**config.mk**
```make
export PLATFORM = ihp-sg13g2
export DESIGN_NAME = hazard_unit
export DESIGN_NICKNAME = d
export VERILOG_FILES = /design/src/rtl/cpu_types_pkg.sv /design/src/rtl/sat_counter.sv /design/src/rtl/hazard_unit.sv
export SDC_FILE = /design/constraint.sdc
export NUM_CORES = 1
export LEC_CHECK = 0
export ABC_AREA = 1
export ABC_CLOCK_PERIOD_IN_PS = 4400
export BUFFER_PORTS_ARGS = -buffer_cell sg13g2_buf_2
export CORE_MARGIN = 18
export CORE_UTILIZATION = 50
export CTS_CLUSTER_DIAMETER = 100
export DETAILED_ROUTE_END_ITERATION = 6
export PLACE_DENSITY = 0.78
export SETUP_SLACK_MARGIN = 0.4
export SLEW_MARGIN = 15
export SYNTH_ARGS = -nofsm -noshare
export SYNTH_HDL_FRONTEND = slang
export SYNTH_SLANG_ARGS = --single-unit
export TNS_END_PERCENT = 50
```
**constraint.sdc**
```tcl
create_clock -name CLK -period 4.4 [get_ports CLK]
set_clock_uncertainty 0.2 [all_clocks]
set_input_delay 0.88 -clock CLK [delete_from_list [all_inputs] [get_ports CLK]]
set_output_delay 0.88 -clock CLK [all_outputs]
set_load 0.01 [all_outputs]
```
**src/rtl/cpu_types_pkg.sv**
```systemverilog
// rtl/cpu_types_pkg.sv - shared types and constants for the pipeline hazard unit
package cpu_types_pkg;

   localparam int COUNT_W = 16;

   typedef enum logic [1:0] {
      RUN   = 2'd0,
      DWAIT = 2'd1,
      HALT  = 2'd2
   } hazard_state_t;

endpackage

```
**src/rtl/sat_counter.sv**
```systemverilog
// rtl/sat_counter.sv - saturating up-counter with synchronous active-high clear
module sat_counter #(
   parameter int W = 16
) (
   input  logic         i_clk,
   input  logic         i_rst,
   input  logic         i_inc,
   output logic [W-1:0] o_count
);

   logic [W-1:0] r_count;
   logic         w_at_max;

   assign w_at_max = (r_count == {W{1'b1}});

   // count up on request, holding at all-ones instead of wrapping
   always_ff @(posedge i_clk) begin
      if (i_rst) begin
         r_count <= '0;
      end else if (i_inc && !w_at_max) begin
         r_count <= r_count + {{(W-1){1'b0}}, 1'b1};
      end
   end

   assign o_count = r_count;

endmodule

```
**src/rtl/hazard_unit.sv**
```systemverilog
// rtl/hazard_unit.sv - pipeline stall/flush control with memory wait and halt handling
module hazard_unit
   import cpu_types_pkg::*;
(
   input  logic               CLK,
   input  logic               RST,
   input  logic               ihit,
   input  logic               dhit,
   input  logic               exmem_dREN,
   input  logic               exmem_dWEN,
   input  logic               idex_dREN,
   input  logic [4:0]         idex_Rt,
   input  logic [4:0]         ifid_Rs,
   input  logic [4:0]         ifid_Rt,
   input  logic               ifid_usesRt,
   input  logic               branch_taken,
   input  logic               jump,
   input  logic               halt,
   output logic               pc_en,
   output logic               ifid_en,
   output logic               ifid_flush,
   output logic               idex_en,
   output logic               idex_flush,
   output logic               exmem_en,
   output logic               memwb_en,
   output logic               halted,
   output logic [COUNT_W-1:0] stall_cnt,
   output logic [COUNT_W-1:0] flush_cnt
);

   hazard_state_t r_state;
   hazard_state_t w_state_next;
   logic          r_flush_pend;
   logic          w_pend_next;
   logic          w_dmem_busy;
   logic          w_advance;
   logic          w_load_use;
   logic          w_want_flush;
   logic          w_stall_inc;
   logic          w_flush_inc;

   assign w_dmem_busy  = (exmem_dREN | exmem_dWEN) & ~dhit;
   assign w_advance    = ihit & ~w_dmem_busy;
   // register 0 is hardwired, so a load targeting it never creates a dependency
   assign w_load_use   = idex_dREN && (idex_Rt != 5'd0) &&
                         ((idex_Rt == ifid_Rs) || (ifid_usesRt && (idex_Rt == ifid_Rt)));
   assign w_want_flush = branch_taken | r_flush_pend;

   // next-state and pipeline control; a branch flush outranks load-use and jump
   always_comb begin
      w_state_next = r_state;
      w_pend_next  = r_flush_pend;
      w_stall_inc  = 1'b0;
      w_flush_inc  = 1'b0;
      pc_en        = 1'b0;
      ifid_en      = 1'b0;
      ifid_flush   = 1'b0;
      idex_en      = 1'b0;
      idex_flush   = 1'b0;
      exmem_en     = 1'b0;
      memwb_en     = 1'b0;
      if (!RST) begin
         case (r_state)
            RUN, DWAIT: begin
               if (w_advance) begin
                  pc_en    = 1'b1;
                  ifid_en  = 1'b1;
                  idex_en  = 1'b1;
                  exmem_en = 1'b1;
                  memwb_en = 1'b1;
                  if (w_want_flush) begin
                     ifid_flush  = 1'b1;
                     idex_flush  = 1'b1;
                     w_pend_next = 1'b0;
                     w_flush_inc = 1'b1;
                  end else if (w_load_use) begin
                     pc_en      = 1'b0;
                     ifid_en    = 1'b0;
                     idex_flush = 1'b1;
                  end else if (jump) begin
                     ifid_flush  = 1'b1;
                     w_flush_inc = 1'b1;
                  end
                  w_state_next = halt ? HALT : RUN;
               end else begin
                  // a branch resolved during a freeze must not be lost
                  if (branch_taken) begin
                     w_pend_next = 1'b1;
                  end
                  w_state_next = w_dmem_busy ? DWAIT : RUN;
               end
               w_stall_inc = ~pc_en;
            end
            HALT: begin
               w_state_next = HALT;
            end
            default: begin
               w_state_next = RUN;
            end
         endcase
      end
   end

   // state and pending-flush registers; reset overrides every other event
   always_ff @(posedge CLK) begin
      if (RST) begin
         r_state      <= RUN;
         r_flush_pend <= 1'b0;
      end else begin
         r_state      <= w_state_next;
         r_flush_pend <= w_pend_next;
      end
   end

   assign halted = (r_state == HALT);

   sat_counter #(.W(COUNT_W)) u_stall_cnt (
      .i_clk   (CLK),
      .i_rst   (RST),
      .i_inc   (w_stall_inc),
      .o_count (stall_cnt)
   );

   sat_counter #(.W(COUNT_W)) u_flush_cnt (
      .i_clk   (CLK),
      .i_rst   (RST),
      .i_inc   (w_flush_inc),
      .o_count (flush_cnt)
   );

endmodule

```
**ihp-sg13g2_excerpts/config.mk**
```make
# Some lines of ihp-sg13g2/config.mk
# A value set with ?= is a default, which the design's own settings replace.
export DONT_USE_CELLS += \
sg13g2_lgcp_1 \
sg13g2_sighold \
sg13g2_slgcp_1 \
sg13g2_dfrbp_2
export MIN_ROUTING_LAYER    ?= Metal2
export MAX_ROUTING_LAYER    ?= Metal5
```
**ihp-sg13g2_excerpts/tech.lef**
```lef
# Some lines of ihp-sg13g2/lef/sg13g2_tech.lef
LAYER Metal1
  TYPE ROUTING ;
  DIRECTION HORIZONTAL ;
  PITCH 0.42 ;
  WIDTH 0.16 ;
END Metal1
LAYER Metal2
  TYPE ROUTING ;
  DIRECTION VERTICAL ;
  PITCH 0.48 ;
  WIDTH 0.20 ;
END Metal2
LAYER Metal3
  TYPE ROUTING ;
  DIRECTION HORIZONTAL ;
  PITCH 0.42 ;
  WIDTH 0.20 ;
END Metal3
LAYER Metal4
  TYPE ROUTING ;
  DIRECTION VERTICAL ;
  PITCH 0.48 ;
  WIDTH 0.20 ;
END Metal4
LAYER Metal5
  TYPE ROUTING ;
  DIRECTION HORIZONTAL ;
  PITCH 0.42 ;
  WIDTH 0.20 ;
END Metal5
# Some lines of ihp-sg13g2/lef/sg13g2_stdcell.lef
SITE CoreSite
  CLASS CORE ;
  SIZE 0.48 BY 3.78 ;
END CoreSite
```
**ihp-sg13g2_excerpts/setRC.tcl**
```tcl
# Some lines of ihp-sg13g2/setRC.tcl
# Resistance in kohm and capacitance in pF, per um of wire. Final timing uses extracted values instead.
set_layer_rc -layer Metal2 -resistance 2.53519E-03 -capacitance 1.69121E-04
set_layer_rc -layer Metal3 -resistance 1.54329E-03 -capacitance 1.82832E-04
set_layer_rc -layer Metal4 -resistance 6.31424E-04 -capacitance 1.66454E-04
set_layer_rc -layer Metal5 -resistance 6.84051E-04 -capacitance 8.57431E-05
set_wire_rc -signal -resistance 2.07259E-03 -capacitance 1.73072E-04
set_wire_rc -clock -resistance 2.48603E-03 -capacitance 1.44812E-04
```
**ihp-sg13g2_excerpts/cells.lib**
```liberty
/* Excerpt of the cell library that the flow read, with its values unchanged. Cells: for some kinds
   of gate, the type with the most total area after synthesis of the first run. Some cells of the
   worst setup path after layout of the first run are included. Delay tables are given for some arcs
   of that path, cut to the rows and columns near its slews and loads. Further tables are examples,
   with their first few index points only. Other cells, attributes and tables are omitted. */
/* ihp-sg13g2/lib/sg13g2_stdcell_typ_1p20V_25C.lib */
library (sg13g2_stdcell_typ_1p20V_25C) {
  delay_model : table_lookup;
  capacitive_load_unit (1,pf);
  leakage_power_unit : "1pW";
  time_unit : "1ns";
  voltage_unit : "1V";
  nom_temperature : 25;
  nom_voltage : 1.2;
  operating_conditions (sg13g2_stdcell_typ_1p20V_25C) {
    process : 1;
    temperature : 25;
    voltage : 1.2;
  }
  power_lut_template (POWER_7x7ds1) {
    variable_1 : input_transition_time;
    variable_2 : total_output_net_capacitance;
  }
  lu_table_template (TIMING_DELAY_7x7ds1) {
    variable_1 : input_net_transition;
    variable_2 : total_output_net_capacitance;
  }
  power_lut_template (passive_POWER_7x1ds1) {
    variable_1 : input_transition_time;
  }
  cell (sg13g2_a21oi_1) {
    area : 9.072;
    pin (Y) {
      direction : "output";
      function : "!((A1*A2)+B1)";
      timing () {
        related_pin : "A1";
        timing_sense : negative_unate;
        timing_type : combinational;
        cell_fall (TIMING_DELAY_7x7ds1) {
          index_1 ("0.0966, 0.174, 0.3294, 0.6408");
          index_2 ("0.001, 0.0234, 0.039");
          values ( \
            "0.0686326, 0.176287, 0.240891", \
            "0.0868663, 0.213236, 0.281434", \
            "0.112125, 0.271752, 0.351187", \
            "0.147382, 0.359059, 0.459309" \
          );
        }
      }
    }
    pin (A1) {
      direction : "input";
      capacitance : 0.00301392;
    }
    pin (A2) {
      direction : "input";
      capacitance : 0.00304949;
    }
    pin (B1) {
      direction : "input";
      capacitance : 0.00287829;
    }
  }
  cell (sg13g2_buf_2) {
    area : 9.072;
    pin (X) {
      direction : "output";
      function : "A";
      timing () {
        related_pin : "A";
        timing_sense : positive_unate;
        timing_type : combinational;
        cell_fall (TIMING_DELAY_7x7ds1) {
          index_1 ("0.0186, 0.0966, 0.174");
          index_2 ("0.001, 0.0468");
          values ( \
            "0.0610477, 0.122568", \
            "0.0973287, 0.160149", \
            "0.121182, 0.185907" \
          );
        }
      }
    }
    pin (A) {
      direction : "input";
      capacitance : 0.00261926;
    }
  }
  cell (sg13g2_dfrbpq_1) {
    area : 48.9888;
    cell_leakage_power : 510.516;
    pin (Q) {
      direction : "output";
      function : "IQ";
    }
    pin (CLK) {
      direction : "input";
      capacitance : 0.00276968;
      internal_power () {
        rise_power (passive_POWER_7x1ds1) {
          index_1 ("0.0186, 0.0966, 0.174");
          values ( \
            "0.0110468, 0.0106605, 0.0106869" \
          );
        }
      }
    }
    pin (D) {
      direction : "input";
      capacitance : 0.00141962;
    }
    pin (RESET_B) {
      direction : "input";
      capacitance : 0.00508666;
    }
    ff (IQ,IQN) {
      clear : "RESET_B'";
      clocked_on : "CLK";
      next_state : "D";
    }
  }
  cell (sg13g2_inv_2) {
    area : 7.2576;
    pin (Y) {
      direction : "output";
      function : "!(A)";
      timing () {
        related_pin : "A";
        timing_sense : negative_unate;
        timing_type : combinational;
        cell_rise (TIMING_DELAY_7x7ds1) {
          index_1 ("0.0966, 0.174, 0.3294");
          index_2 ("0.001, 0.0468, 0.078");
          values ( \
            "0.0336635, 0.126716, 0.171697", \
            "0.0413265, 0.160105, 0.210484", \
            "0.0504743, 0.212087, 0.275556" \
          );
        }
      }
    }
    pin (A) {
      direction : "input";
      capacitance : 0.00567488;
    }
  }
  cell (sg13g2_nand2_1) {
    area : 7.2576;
    cell_leakage_power : 81.2456;
    pin (Y) {
      direction : "output";
      function : "!(A*B)";
      internal_power () {
        related_pin : "B";
        rise_power (POWER_7x7ds1) {
          index_1 ("0.0186, 0.0966, 0.174");
          index_2 ("0.001, 0.0234");
          values ( \
            "0.00191815, 0.00206323", \
            "0.00176814, 0.00192937", \
            "0.00188254, 0.00186873" \
          );
        }
      }
    }
    pin (A) {
      direction : "input";
      capacitance : 0.00288593;
    }
    pin (B) {
      direction : "input";
      capacitance : 0.00297812;
    }
  }
  cell (sg13g2_nand3_1) {
    area : 9.072;
    pin (Y) {
      direction : "output";
      function : "!(A*B*C)";
      timing () {
        related_pin : "A";
        timing_sense : negative_unate;
        timing_type : combinational;
        cell_fall (TIMING_DELAY_7x7ds1) {
          index_1 ("0.0186, 0.0966");
          index_2 ("0.001, 0.0234");
          values ( \
            "0.0439296, 0.180243", \
            "0.0694206, 0.217081" \
          );
        }
      }
    }
    pin (A) {
      direction : "input";
      capacitance : 0.00287977;
    }
    pin (B) {
      direction : "input";
      capacitance : 0.00300949;
    }
    pin (C) {
      direction : "input";
      capacitance : 0.00297917;
    }
  }
  cell (sg13g2_nor2_1) {
    area : 7.2576;
    cell_leakage_power : 82.9235;
    pin (Y) {
      direction : "output";
      function : "!(A+B)";
    }
    pin (A) {
      direction : "input";
      capacitance : 0.00304068;
    }
    pin (B) {
      direction : "input";
      capacitance : 0.00291906;
    }
  }
  cell (sg13g2_nor4_1) {
    area : 10.8864;
    pin (Y) {
      direction : "output";
      function : "!(A+B+C+D)";
      timing () {
        related_pin : "A";
        timing_sense : negative_unate;
        timing_type : combinational;
        cell_rise (TIMING_DELAY_7x7ds1) {
          index_1 ("0.0186, 0.0966");
          index_2 ("0.001, 0.0234");
          values ( \
            "0.11587, 0.382602", \
            "0.141161, 0.408673" \
          );
        }
      }
    }
    pin (A) {
      direction : "input";
      capacitance : 0.00298675;
    }
    pin (B) {
      direction : "input";
      capacitance : 0.003003;
    }
    pin (C) {
      direction : "input";
      capacitance : 0.00297233;
    }
    pin (D) {
      direction : "input";
      capacitance : 0.00283259;
    }
  }
}
```
The excerpt's cells in the synthesized netlist of the first run
Cells by type
  dfrbpq_1: number 35, area 1714.6 µm²
  nand2_1: number 40, area 290.3 µm²
  nor2_1: number 38, area 275.8 µm²
  a21oi_1: number 26, area 235.9 µm²
  nand3_1: number 23, area 208.7 µm²
  nor4_1: number 2, area 21.8 µm²
  inv_2: number 2, area 14.5 µm²
  buf_2: number 1, area 9.1 µm²
  other types (18): number 110, area 1050.5 µm²
  total: number 277, area 3821.1 µm²

Slew, load and delay along the final worst setup path of the first run
Loads are pin plus wire capacitance. Wire resistance can move a delay away from a plain table lookup.
Launch
  path kind: input to output
  input arrival: 0.8800 ns
Arc by arc
  buf_2: pins A -> X, transitions fall -> fall, input wire delay 0.0001 ns, input transition 0.0002 ns, output load 0.0205 pF, cell delay 0.0784 ns
  nor4_1: pins A -> Y, transitions fall -> rise, input wire delay 0.0001 ns, input transition 0.0427 ns, output load 0.0078 pF, cell delay 0.2052 ns
  a21oi_1: pins A1 -> Y, transitions rise -> fall, input wire delay 0.0001 ns, input transition 0.1858 ns, output load 0.0079 pF, cell delay 0.1282 ns
  nand3_1: pins C -> Y, transitions fall -> rise, input wire delay 0.0001 ns, input transition 0.0892 ns, output load 0.0114 pF, cell delay 0.0942 ns
  nand3_1: pins A -> Y, transitions rise -> fall, input wire delay 0.0001 ns, input transition 0.0738 ns, output load 0.0233 pF, cell delay 0.2054 ns
  inv_2: pins A -> Y, transitions fall -> rise, input wire delay 0.0005 ns, input transition 0.2092 ns, output load 0.0115 pF, cell delay 0.0727 ns
  buf_2: pins A -> X, transitions rise -> rise, input wire delay 0.0001 ns, input transition 0.0590 ns, output load 0.0155 pF, cell delay 0.0977 ns
End of the path
  data arrival time: 1.7631 ns
  required time: 3.3200 ns
  path slack: 1.5569 ns

==> results by group, run 1 <==
STA
  • Final Cycle Share: 64.62%
  • Slew @ Worst Pin: 0.2093 ns
  • Achievable clock frequency: 0.3517 GHz
  • Relative slew margins: 91.65%
  • Final Hold Fails: 0
  • RSZ-0062 raised after global routing: false
  • Setup TNS: 0 ns
  • Pins over their fanout limit: 0
  • Tmin final: 2.843 ns
  • Fin. max-slew vios: 0
  • Count of endpoints failing setup in the final report: 0

Setup path
  • FF-to-FF setup slack: 2.14 ns
  • CP endpoint kind: primary output
  • Cell chain of the critical path: buf_2 -> nor4_1 -> a21oi_1 -> nand3_1 -> nand3_1 -> inv_2 -> buf_2
  • Crit-path max cell delay: 0.21 ns
  • Buf+Inv Stages, Crit Path: 3
  • Crit Path Category: in -> out
  • Crit path DAT: 1.76 ns
  • CP max FO: 5
  • CP max stage cell: nor4_1
  • Reg2reg path depth: 12
  • Worst Path Required: 3.32 ns
  • Critical Path Start Type: input port
  • Delay-heaviest family, CP: simple AND/OR/NAND/NOR gates
  • CP Launch Point: idex_Rt[1]
  • RR Endpoint: u_flush_cnt.o_count[5]
  • RR Startpoint: u_flush_cnt.o_count[0]

Drt
  • DR WL/cell: 18.44 microns
  • Vias per inst: 5.031
  • Final wirelength: 7.191 mm
  • Antenna-violating nets left: 0
  • Total number of vias: 1962
  • Drt drc: 0
  • First-pass DRT Iterations: 4
  • Initial DRC Count: 98

Floorplanning
  • Boundary Pins: 66
  • Die Footprint: 15230 sq um
  • Well Taps: 0
  • Placement Rows: 22
  • Die width: 123.4 microns
  • CORE AREA: 7225 sq um
  • Initial Util: 52.89%
  • Height of the die: 123.4 microns

Clock tree
  • Num CTS Buffers: 9
  • Post-cts gate resize count: 0
  • Clock Path Buffers: 2
  • H-tree depth: 3
  • Clk slew on worst S/H paths: 0.04 ns
  • Clock Latency Late Sink: 0.22 ns
  • Clock sinks: 35
  • Setup bufs post-CTS: 0
  • Root Driver: buf_4
  • Hold-fix buffers, CTS: 0
  • CTS tree: built

Logic synthesis
  • Post-Syn Instances: 277
  • Mapped cell area: 3821 sq um
  • Avg Inst Size Synth: 13.79 sq um
  • Register area share after synthesis: 44.87%
  • Yosys synthesis warning count: 1
  • Synth cell types: 26
  • Synth Flop Type: dfrbpq_1
  • Synthesized flop and latch total: 35

Cells and area
  • Commonest non-fill, non-tap cell in the layout: buf_2
  • Most frequent cells in the layout: buf_2, nand2_1, nor2_1, dfrbpq_1, tiehi
  • Fraction of layout cells with a size suffix above 1: 22.05%
  • ANT cells: 0
  • Design Area, Final: 4768 sq um
  • Nets@finish: 413
  • P&R area growth vs syn: 24.79%

Placement
  • Placer Congestion: 0.5964
  • HPWL Detailed: 5.908 mm
  • Port bufs: 65
  • Post-DP Area: 4610 sq um

Global routing
  • Antenna violations before repair: 0
  • Largest net degree at the start of global routing: 9
  • First-pass GRT wire length: 11.92 mm
  • Grt total ovfl: 0
  • Total GRT Usage: 6.777%
  • Vias in the first global route: 1996

Min path
  • Hold Crit Start: r_flush_pend
  • WHS Path Cells: 2
  • Hold endpoint: r_flush_pend
  • Tightest Hold Check Type: reg -> reg

Status
  • Status: completed

Job
  • Max-cap violations: 0

Pwr
  • Peak supply drop: 0.001316 V
  • PwrDens: 134.7 nW/um^2
  • Lkg Pwr: 173.8 nW
-- cell families (layout without fill, tap and decap cells) --
kind of cell	after synthesis	in the layout	share of synthesized area, %
compound gates	30	30	7.454
xor+xnor	15	15	5.698
buf+inv	43	122	8.025
flops	35	35	44.87
other cells	1	35	0.1899
simple gates	153	153	33.76
-- worst max-delay path by stage --
stage / to / slack, ns / cells after the start
after detailed placement: ifid_flush / 1.56 / 7
final: ifid_flush / 1.56 / 7
after global routing: ifid_flush / 1.39 / 10
after floorplan: ifid_flush / 1.58 / 7
after CTS: ifid_flush / 1.55 / 7
after global placement: ifid_flush / 1.57 / 9
-- state kept, by name (all words and copies together) (netlist names) --
signal	count
r_state	2
u_stall_cnt.o_count	16
r_flush_pend	1
u_flush_cnt.o_count	16
-- Yosys cell counts, drive strengths merged, types with 3 or more instances --
cell type | number | area share [%]
dfrbpq | 35 | 45
nand2b | 9 | 2.1
nand2 | 43 | 8.5
and2 | 3 | 0.71
nor3 | 18 | 5.0
a21oi | 28 | 6.9
xnor2 | 10 | 3.8
nor2 | 39 | 7.5
inv | 31 | 4.5
xor2 | 5 | 1.9
nand3 | 23 | 5.5
nor2b | 14 | 3.3
buf | 12 | 3.5
-- area by class of cell --
type | count | area, sq um
clock buffers | 9 | 130.6
clock inverters | 5 | 27.22
fillers | 385 | 2457
inverters | 31 | 172.4
multi-input cells | 198 | 1793
flip-flops and latches | 35 | 1715
tie cells | 35 | 254.0
repair buffers | 77 | 676.8
-- metrics by stage --
stage	setup slack (ns)	std cells	utilization [%]	hold slack [ns]	power, W
after floorplan	1.576	311	-	0.07099	0.0004732
after global placement	1.572	376	63.81	0.08619	0.0004926
after detailed placement	1.557	376	63.81	0.08782	0.0004935
after CTS	1.552	390	66.00	0.09977	0.0006482
after global routing	1.387	390	66.00	0.1101	0.0006671
final	1.557	390	66.00	0.09962	0.0006424
-- layer usage --
| layer | track usage (%) | share of wire, % | wire length (microns) |
|---|---|---|---|
| Metal5 | 0 | 0 | 0 |
| Metal4 | 0 | 1.0 | 74 |
| Metal3 | 10.69 | 46 | 3285 |
| Metal2 | 17.24 | 53 | 3831 |
-- worst min-delay path: cells and delay by family (launching register included) --
family | cells | cell delay [ns]
AOI/OAI and AO/OA | 1 | 0.05
DFF | 1 | 0.18
and+or+nand+nor | 1 | 0.04
-- where the power goes --
part | total, W | internal [W] | switching, W
sequential | 0.000439 | 0.000436 | 0.00000288
clock | 0.000154 | 0.0000783 | 0.0000751
combinational | 0.0000498 | 0.0000212 | 0.0000286
(Power assumes the default switching activity.)
==> run 2: changes to the inputs <==
ABC_CLOCK_PERIOD_IN_PS = 2800   (was 4400)
clock period = 2.8 ns   (was 4.4 ns; I/O delays follow)
==> results by group, run 2 (synthesis gave the netlist of run 1 again) <==
Status
  • Status: completed (unchanged)

Clock tree
  • Clk slew on worst S/H paths: 0.04 ns (about the same)
  • Clock Latency Late Sink: 0.22 ns (about the same)
  • H-tree depth: 3 (unchanged)
  • Hold-fix buffers, CTS: 0 (unchanged)
  • Root Driver: buf_4 (unchanged)
  • CTS tree: built (unchanged)
  • Clock Path Buffers: 2 (unchanged)
  • Num CTS Buffers: 9 (unchanged)
  • Clock sinks: 35 (unchanged)

STA
  • Achievable clock frequency: 0.4446 GHz
  • Fin. max-slew vios: 0 (unchanged)
  • Relative slew margins: 91.38% (was 91.65%)
  • RSZ-0062 raised after global routing: false (unchanged)
  • Pins over their fanout limit: 0 (unchanged)
  • Tmin final: 2.249 ns
  • Final Hold Fails: 0 (unchanged)
  • Count of endpoints failing setup in the final report: 0 (unchanged)
  • Final Cycle Share: 80.33%
  • Slew @ Worst Pin: 0.2162 ns (was 0.2093 ns)
  • Setup TNS: 0 ns (unchanged)

Placement
  • Placer Congestion: 0.5728 (was 0.5964)
  • Port bufs: 65 (unchanged)
  • Post-DP Area: 4618 sq um (was 4610 sq um)
  • HPWL Detailed: 5.936 mm (was 5.908 mm)

Pwr
  • Pwr Total: 0.001013 W (was 0.0006424 W)
  • Lkg Pwr: 165.8 nW (was 173.8 nW)
  • Peak supply drop: 0.001442 V (was 0.001316 V)
  • PwrDens: 211.4 nW/um^2 (was 134.7 nW/um^2)

Setup path
  • Crit path DAT: 1.49 ns (was 1.76 ns)
  • Worst Path Required: 2.04 ns (was 3.32 ns)
  • Critical Path Start Type: input port (unchanged)
  • Crit Path Category: in -> out (unchanged)
  • CP max FO: 5 (unchanged)
  • CP endpoint kind: primary output (unchanged)

Global routing
  • Vias in the first global route: 2009 (was 1996)
  • Grt total ovfl: 0 (unchanged)
  • GR Util Metal4: 0% (unchanged)
  • Antenna violations before repair: 0 (unchanged)
  • Total GRT Usage: 6.803% (was 6.777%)
  • Metal2 Resource Use GR: 17.51% (was 17.24%)
  • First-pass GRT wire length: 11.91 mm (was 11.92 mm)
  • GR peak layer: Metal2 (unchanged)
  • Routing usage on Metal3: 10.58% (was 10.69%)
  • Largest net degree at the start of global routing: 9 (unchanged)

Drt
  • First-pass DRT Iterations: 4 (unchanged)
  • Routed wl Metal4: 97 microns (was 74 microns)
  • Initial DRC Count: 110 (was 98)
  • Drt drc: 0 (unchanged)
  • Antenna-violating nets left: 0 (unchanged)
  • Vias per inst: 4.992 (was 5.031)
  • Total number of vias: 1962 (unchanged)
  • DR WL/cell: 18.44 microns (about the same)
  • Metal3 WL post-DR: 3.192 mm (was 3.285 mm)
  • Metal2 Wirelength: 3.950 mm (was 3.831 mm)
  • Final wirelength: 7.248 mm (was 7.191 mm)

Min path
  • Tightest Hold Check Type: reg -> reg (unchanged)

Cells and area
  • Nets@finish: 416 (was 413)
  • Fraction of layout cells with a size suffix above 1: 21.88% (was 22.05%)
  • Design Area, Final: 4790 sq um (was 4768 sq um)
  • ANT cells: 0 (unchanged)
  • P&R area growth vs syn: 25.36% (was 24.79%)
  • Most frequent cells in the layout: buf_2, nand2_1, nor2_1, dfrbpq_1, tiehi (unchanged)
  • Commonest non-fill, non-tap cell in the layout: buf_2 (unchanged)

Floorplanning
  • Die Footprint: 15230 sq um (unchanged)
  • Die width: 123.4 microns (unchanged)
  • Placement Rows: 22 (unchanged)
  • Well Taps: 0 (unchanged)
  • CORE AREA: 7225 sq um (unchanged)
  • Boundary Pins: 66 (unchanged)
  • Initial Util: 52.89% (unchanged)
  • Height of the die: 123.4 microns (unchanged)

Job
  • Max-cap violations: 0 (unchanged)
## run 2: cell types whose count changed in the layout (fill, tap and decap cells not counted), sizes merged
cell,before,now
buf,86,89
## run 2: power by group
group	internal (W)	switching, W	total, W
sequential	0.000685	0.00000476	0.000690
combinational	0.0000332	0.0000443	0.0000776
clock	0.000123	0.000122	0.000245
## run 2: path summary, 6_finish.rpt
kind | slack [ns] | to | startpoint | cells past startpoint
min | 0.10 | u_flush_cnt.o_count[6] | u_flush_cnt.o_count[6] | 2
min reg2reg | 0.10 | u_flush_cnt.o_count[6] | u_flush_cnt.o_count[6] | 2
max reg2reg | 0.64 | u_flush_cnt.o_count[3] | u_flush_cnt.o_count[0] | 12
max | 0.55 | ifid_flush | idex_Rt[2] | 9
## run 2: per-stage QoR
step	cells	setup slack, ns	utilization [%]	hold WS [ns]
2_1_floorplan	311	0.6157	-	0.07099
3_3_place_gp	377	0.4448	63.91	0.08763
3_5_place_dp	377	0.4248	63.91	0.09108
4_1_cts	391	0.5337	66.10	0.1070
5_1_grt	393	0.4148	66.30	0.1245
6_report	393	0.5506	66.30	0.1032
## run 2: repair_timing
action / CTS / global route
setup buffers: 0 / 2
resized for setup: 0 / 0
endpoints found under the setup margin: 0 / 6
## run 2: cell type report
| class | instances | area (sq um) |
|---|---|---|
| Tie cell | 35 | 254.0 |
| Clock inverter | 5 | 27.22 |
| Clock buffer | 9 | 130.6 |
| Multi-Input combinational cell | 198 | 1793 |
| Fill cell | 410 | 2435 |
| Timing Repair Buffer | 80 | 698.5 |
| Sequential cell | 35 | 1715 |
| Inverter | 31 | 172.4 |
## run 2: worst max-delay path, stage by stage
cell and delay (ns):
buf_2 0.07, xor2_1 0.11, nor3_1 0.11, nand4_1 0.11, nand2_1 0.08, nand3_1 0.13, nand3_1 0.15, inv_2 0.07
buf_2 0.09
## run 2: metal layers
metal / part of all wire (%) / vias to the layer above
Metal1: - / 1102
Metal2: 54 / 830
Metal3: 44 / 28
Metal4: 1.3 / 2
Metal5: 0.11 / -
==> run 3: changes to the inputs <==
ABC_CLOCK_PERIOD_IN_PS = 2300   (was 2800)
clock period = 2.3 ns   (was 2.8 ns; I/O delays follow)
==> results by group, run 3 (synthesis gave the netlist of run 1 again) <==
Status
  • Status: completed (unchanged)

STA
  • Relative slew margins: 92.89% (was 91.38%)
  • Tmin final: 1.942 ns
  • Pins over their fanout limit: 0 (unchanged)
  • Final Cycle Share: 84.45%
  • Slew @ Worst Pin: 0.1784 ns (was 0.2162 ns)
  • Fin. max-slew vios: 0 (unchanged)
  • Final Hold Fails: 0 (unchanged)
  • RSZ-0062 raised after global routing: true (was false)
  • Achievable clock frequency: 0.5149 GHz
  • Setup TNS: 0 ns (unchanged)
  • Count of endpoints failing setup in the final report: 0 (unchanged)

Cells and area
  • Nets@finish: 433 (was 416)
  • Most frequent cells in the layout: buf_2, nand2_1, tiehi, nor2_1, dfrbpq_1 (was buf_2, nand2_1, nor2_1, dfrbpq_1, tiehi)
  • Filler cells: 379 (was 410)
  • Multi-input gate area: 1856 sq um (was 1793 sq um)
  • Commonest non-fill, non-tap cell in the layout: buf_2 (unchanged)
  • ANT cells: 0 (unchanged)
  • P&R area growth vs syn: 33.71% (was 25.36%)
  • Fraction of layout cells with a size suffix above 1: 27.56% (was 21.88%)
  • Sequential standard cell area: 1720 sq um (was 1715 sq um)

Drt
  • Antenna-violating nets left: 0 (unchanged)
  • Vias per inst: 5.095 (was 4.992)
  • Final wirelength: 8.023 mm (was 7.248 mm)
  • DR WL/cell: 19.57 microns (was 18.44 microns)
  • Drt drc: 0 (unchanged)
  • Initial DRC Count: 121 (was 110)
  • Total number of vias: 2089 (was 1962)
  • First-pass DRT Iterations: 4 (unchanged)

Setup path
  • CP max stage cell: nand3_1 (unchanged)
  • FF-to-FF setup slack: 0.53 ns (was 0.64 ns)
  • RR Startpoint: u_flush_cnt.o_count[1] (was u_flush_cnt.o_count[0])
  • CP endpoint kind: primary output (unchanged)
  • CP max FO: 3 (was 5)
  • Cell chain of the critical path: buf_2 -> xor2_1 -> nor3_2 -> nand4_1 -> nand2_1 -> nand3_1 -> nand3_1 -> inv_2 -> buf_8 (was buf_2 -> xor2_1 -> nor3_1 -> nand4_1 -> nand2_1 -> nand3_1 -> nand3_1 -> inv_2 -> buf_2)
  • CP Launch Point: ifid_Rs[2] (was idex_Rt[2])
  • Worst Path Required: 1.64 ns (was 2.04 ns)
  • Crit-path max cell delay: 0.13 ns (was 0.15 ns)
  • Crit path DAT: 1.28 ns (was 1.49 ns)
  • Crit Path Category: in -> out (unchanged)
  • CP dominant cell by count: nand3_1
  • Critical Path Start Type: input port (unchanged)

Pwr
  • Net Switching: 0.0002147 W (was 0.0001708 W)
  • Peak supply drop: 0.002081 V (was 0.001442 V)
  • Pwr Total: 0.001254 W (was 0.001013 W)
  • PwrDens: 245.4 nW/um^2 (was 211.4 nW/um^2)
  • Clk pwr share: 23.8% (was 24.2%)
  • Sw Share: 17.13% (was 16.87%)
  • Lkg Pwr: 155.3 nW (was 165.8 nW)
  • Cell internal pwr: 0.001039 W (was 0.0008416 W)
  • Combinational share of power: 9.2% (was 7.7%)
  • Sequential share of power: 67.0% (was 68.2%)

Clock tree
  • H-tree depth: 3 (unchanged)
  • Clock Latency Late Sink: 0.22 ns (about the same)
  • CTS tree: built (unchanged)
  • Clock Path Buffers: 2 (unchanged)
  • Num CTS Buffers: 9 (unchanged)
  • Clock sinks: 35 (unchanged)
  • Hold-fix buffers, CTS: 0 (unchanged)
  • Root Driver: buf_4 (unchanged)
  • Clk slew on worst S/H paths: 0.04 ns (about the same)

Floorplanning
  • Well Taps: 0 (unchanged)
  • Die width: 123.4 microns (unchanged)
  • Boundary Pins: 66 (unchanged)
  • Die Footprint: 15230 sq um (unchanged)
  • CORE AREA: 7225 sq um (unchanged)
  • Height of the die: 123.4 microns (unchanged)
  • Initial Util: 52.89% (unchanged)
  • Placement Rows: 22 (unchanged)

Placement
  • HPWL Detailed: 5.917 mm (was 5.936 mm)
  • Placer Congestion: 0.5784 (was 0.5728)
  • Port bufs: 65 (unchanged)

Min path
  • Tightest Hold Check Type: reg -> reg (unchanged)
  • Hold Crit Start: r_flush_pend (was u_flush_cnt.o_count[6])

Global routing
  • Largest net degree at the start of global routing: 9 (unchanged)
  • Grt total ovfl: 0 (unchanged)
  • Vias in the first global route: 2079 (was 2009)
  • Antenna violations before repair: 0 (unchanged)
  • Total GRT Usage: 7.060% (was 6.803%)
  • First-pass GRT wire length: 12.39 mm (was 11.91 mm)

Job
  • Max-cap violations: 0 (unchanged)
-- run 3: cell types whose count changed in the layout (fill, tap and decap cells not counted), moves of 4 or more --
| cell | before | now |
|---|---|---|
| buf_1 | 15 | 26 |
| buf_4 | 9 | 14 |
| inv_1 | 34 | 29 |
| inv_2 | 2 | 7 |
| nor2_1 | 38 | 34 |
| nor2_2 | 1 | 5 |
| nor2b_1 | 14 | 10 |
| nor2b_2 | 0 | 4 |
-- run 3: final cells by class --
cell class              instances  area share, %
repair buffers                 97          18.39
inverters                      31          3.551
clock buffers                   9          2.557
clock inverters                 5         0.5327
flip-flops and latches         35          33.66
multi-input cells             198          36.33
tie cells                      35          4.972
-- run 3: path summary, 6_finish.rpt --
path                             to  cells after the start
min reg2reg            r_flush_pend                      2
max reg2reg  u_flush_cnt.o_count[4]                     12
max                      ifid_flush                      9
min                    r_flush_pend                      2
-- run 3: power groups by stage --
stage          registers (W)  clock network [W]   logic, W
5_1_grt             0.000840           0.000327   0.000128
3_5_place_dp        0.000850                  0  0.0000945
4_1_cts             0.000840           0.000306  0.0000996
6_report            0.000840           0.000299   0.000115
2_1_floorplan       0.000850                  0  0.0000571
3_3_place_gp        0.000850                  0  0.0000924
-- run 3: critical path, delay by kind of cell --
kind | cells | cell delay (ns)
buf+inv | 3 | 0.20
simple gates | 5 | 0.51
xor+xnor | 1 | 0.11
-- run 3: repair_timing --
action                     4_1_cts  5_1_grt
gates resized for setup          5       28
setup endpoints to repair       17       34
pin swaps                       11       10
setup buffers                   10       10
-- run 3: metrics by stage --
stage                     worst slack (ns)  util, %  instances  instance area (sq um)  hold slack, ns
after floorplan                     0.4033        -        311                   4088         0.07099
after global placement              0.2064    63.89        376                   4616         0.08446
after detailed placement            0.1811    63.89        376                   4616         0.08938
after CTS                           0.3766    67.78        400                   4897          0.1018
after global routing                0.2577    70.72        410                   5109          0.1293
final                               0.3578    70.72        410                   5109         0.09855
-- run 3: metal layers --
| layer | track usage, % | wire (microns) | up-vias |
|---|---|---|---|
| Metal3 | 10.92 | 3423 | 28 |
| Metal1 | - | - | 1137 |
| Metal2 | 18.25 | 4460 | 922 |
| Metal4 | 0 | 128 | 2 |
| Metal5 | 0 | 11 | - |
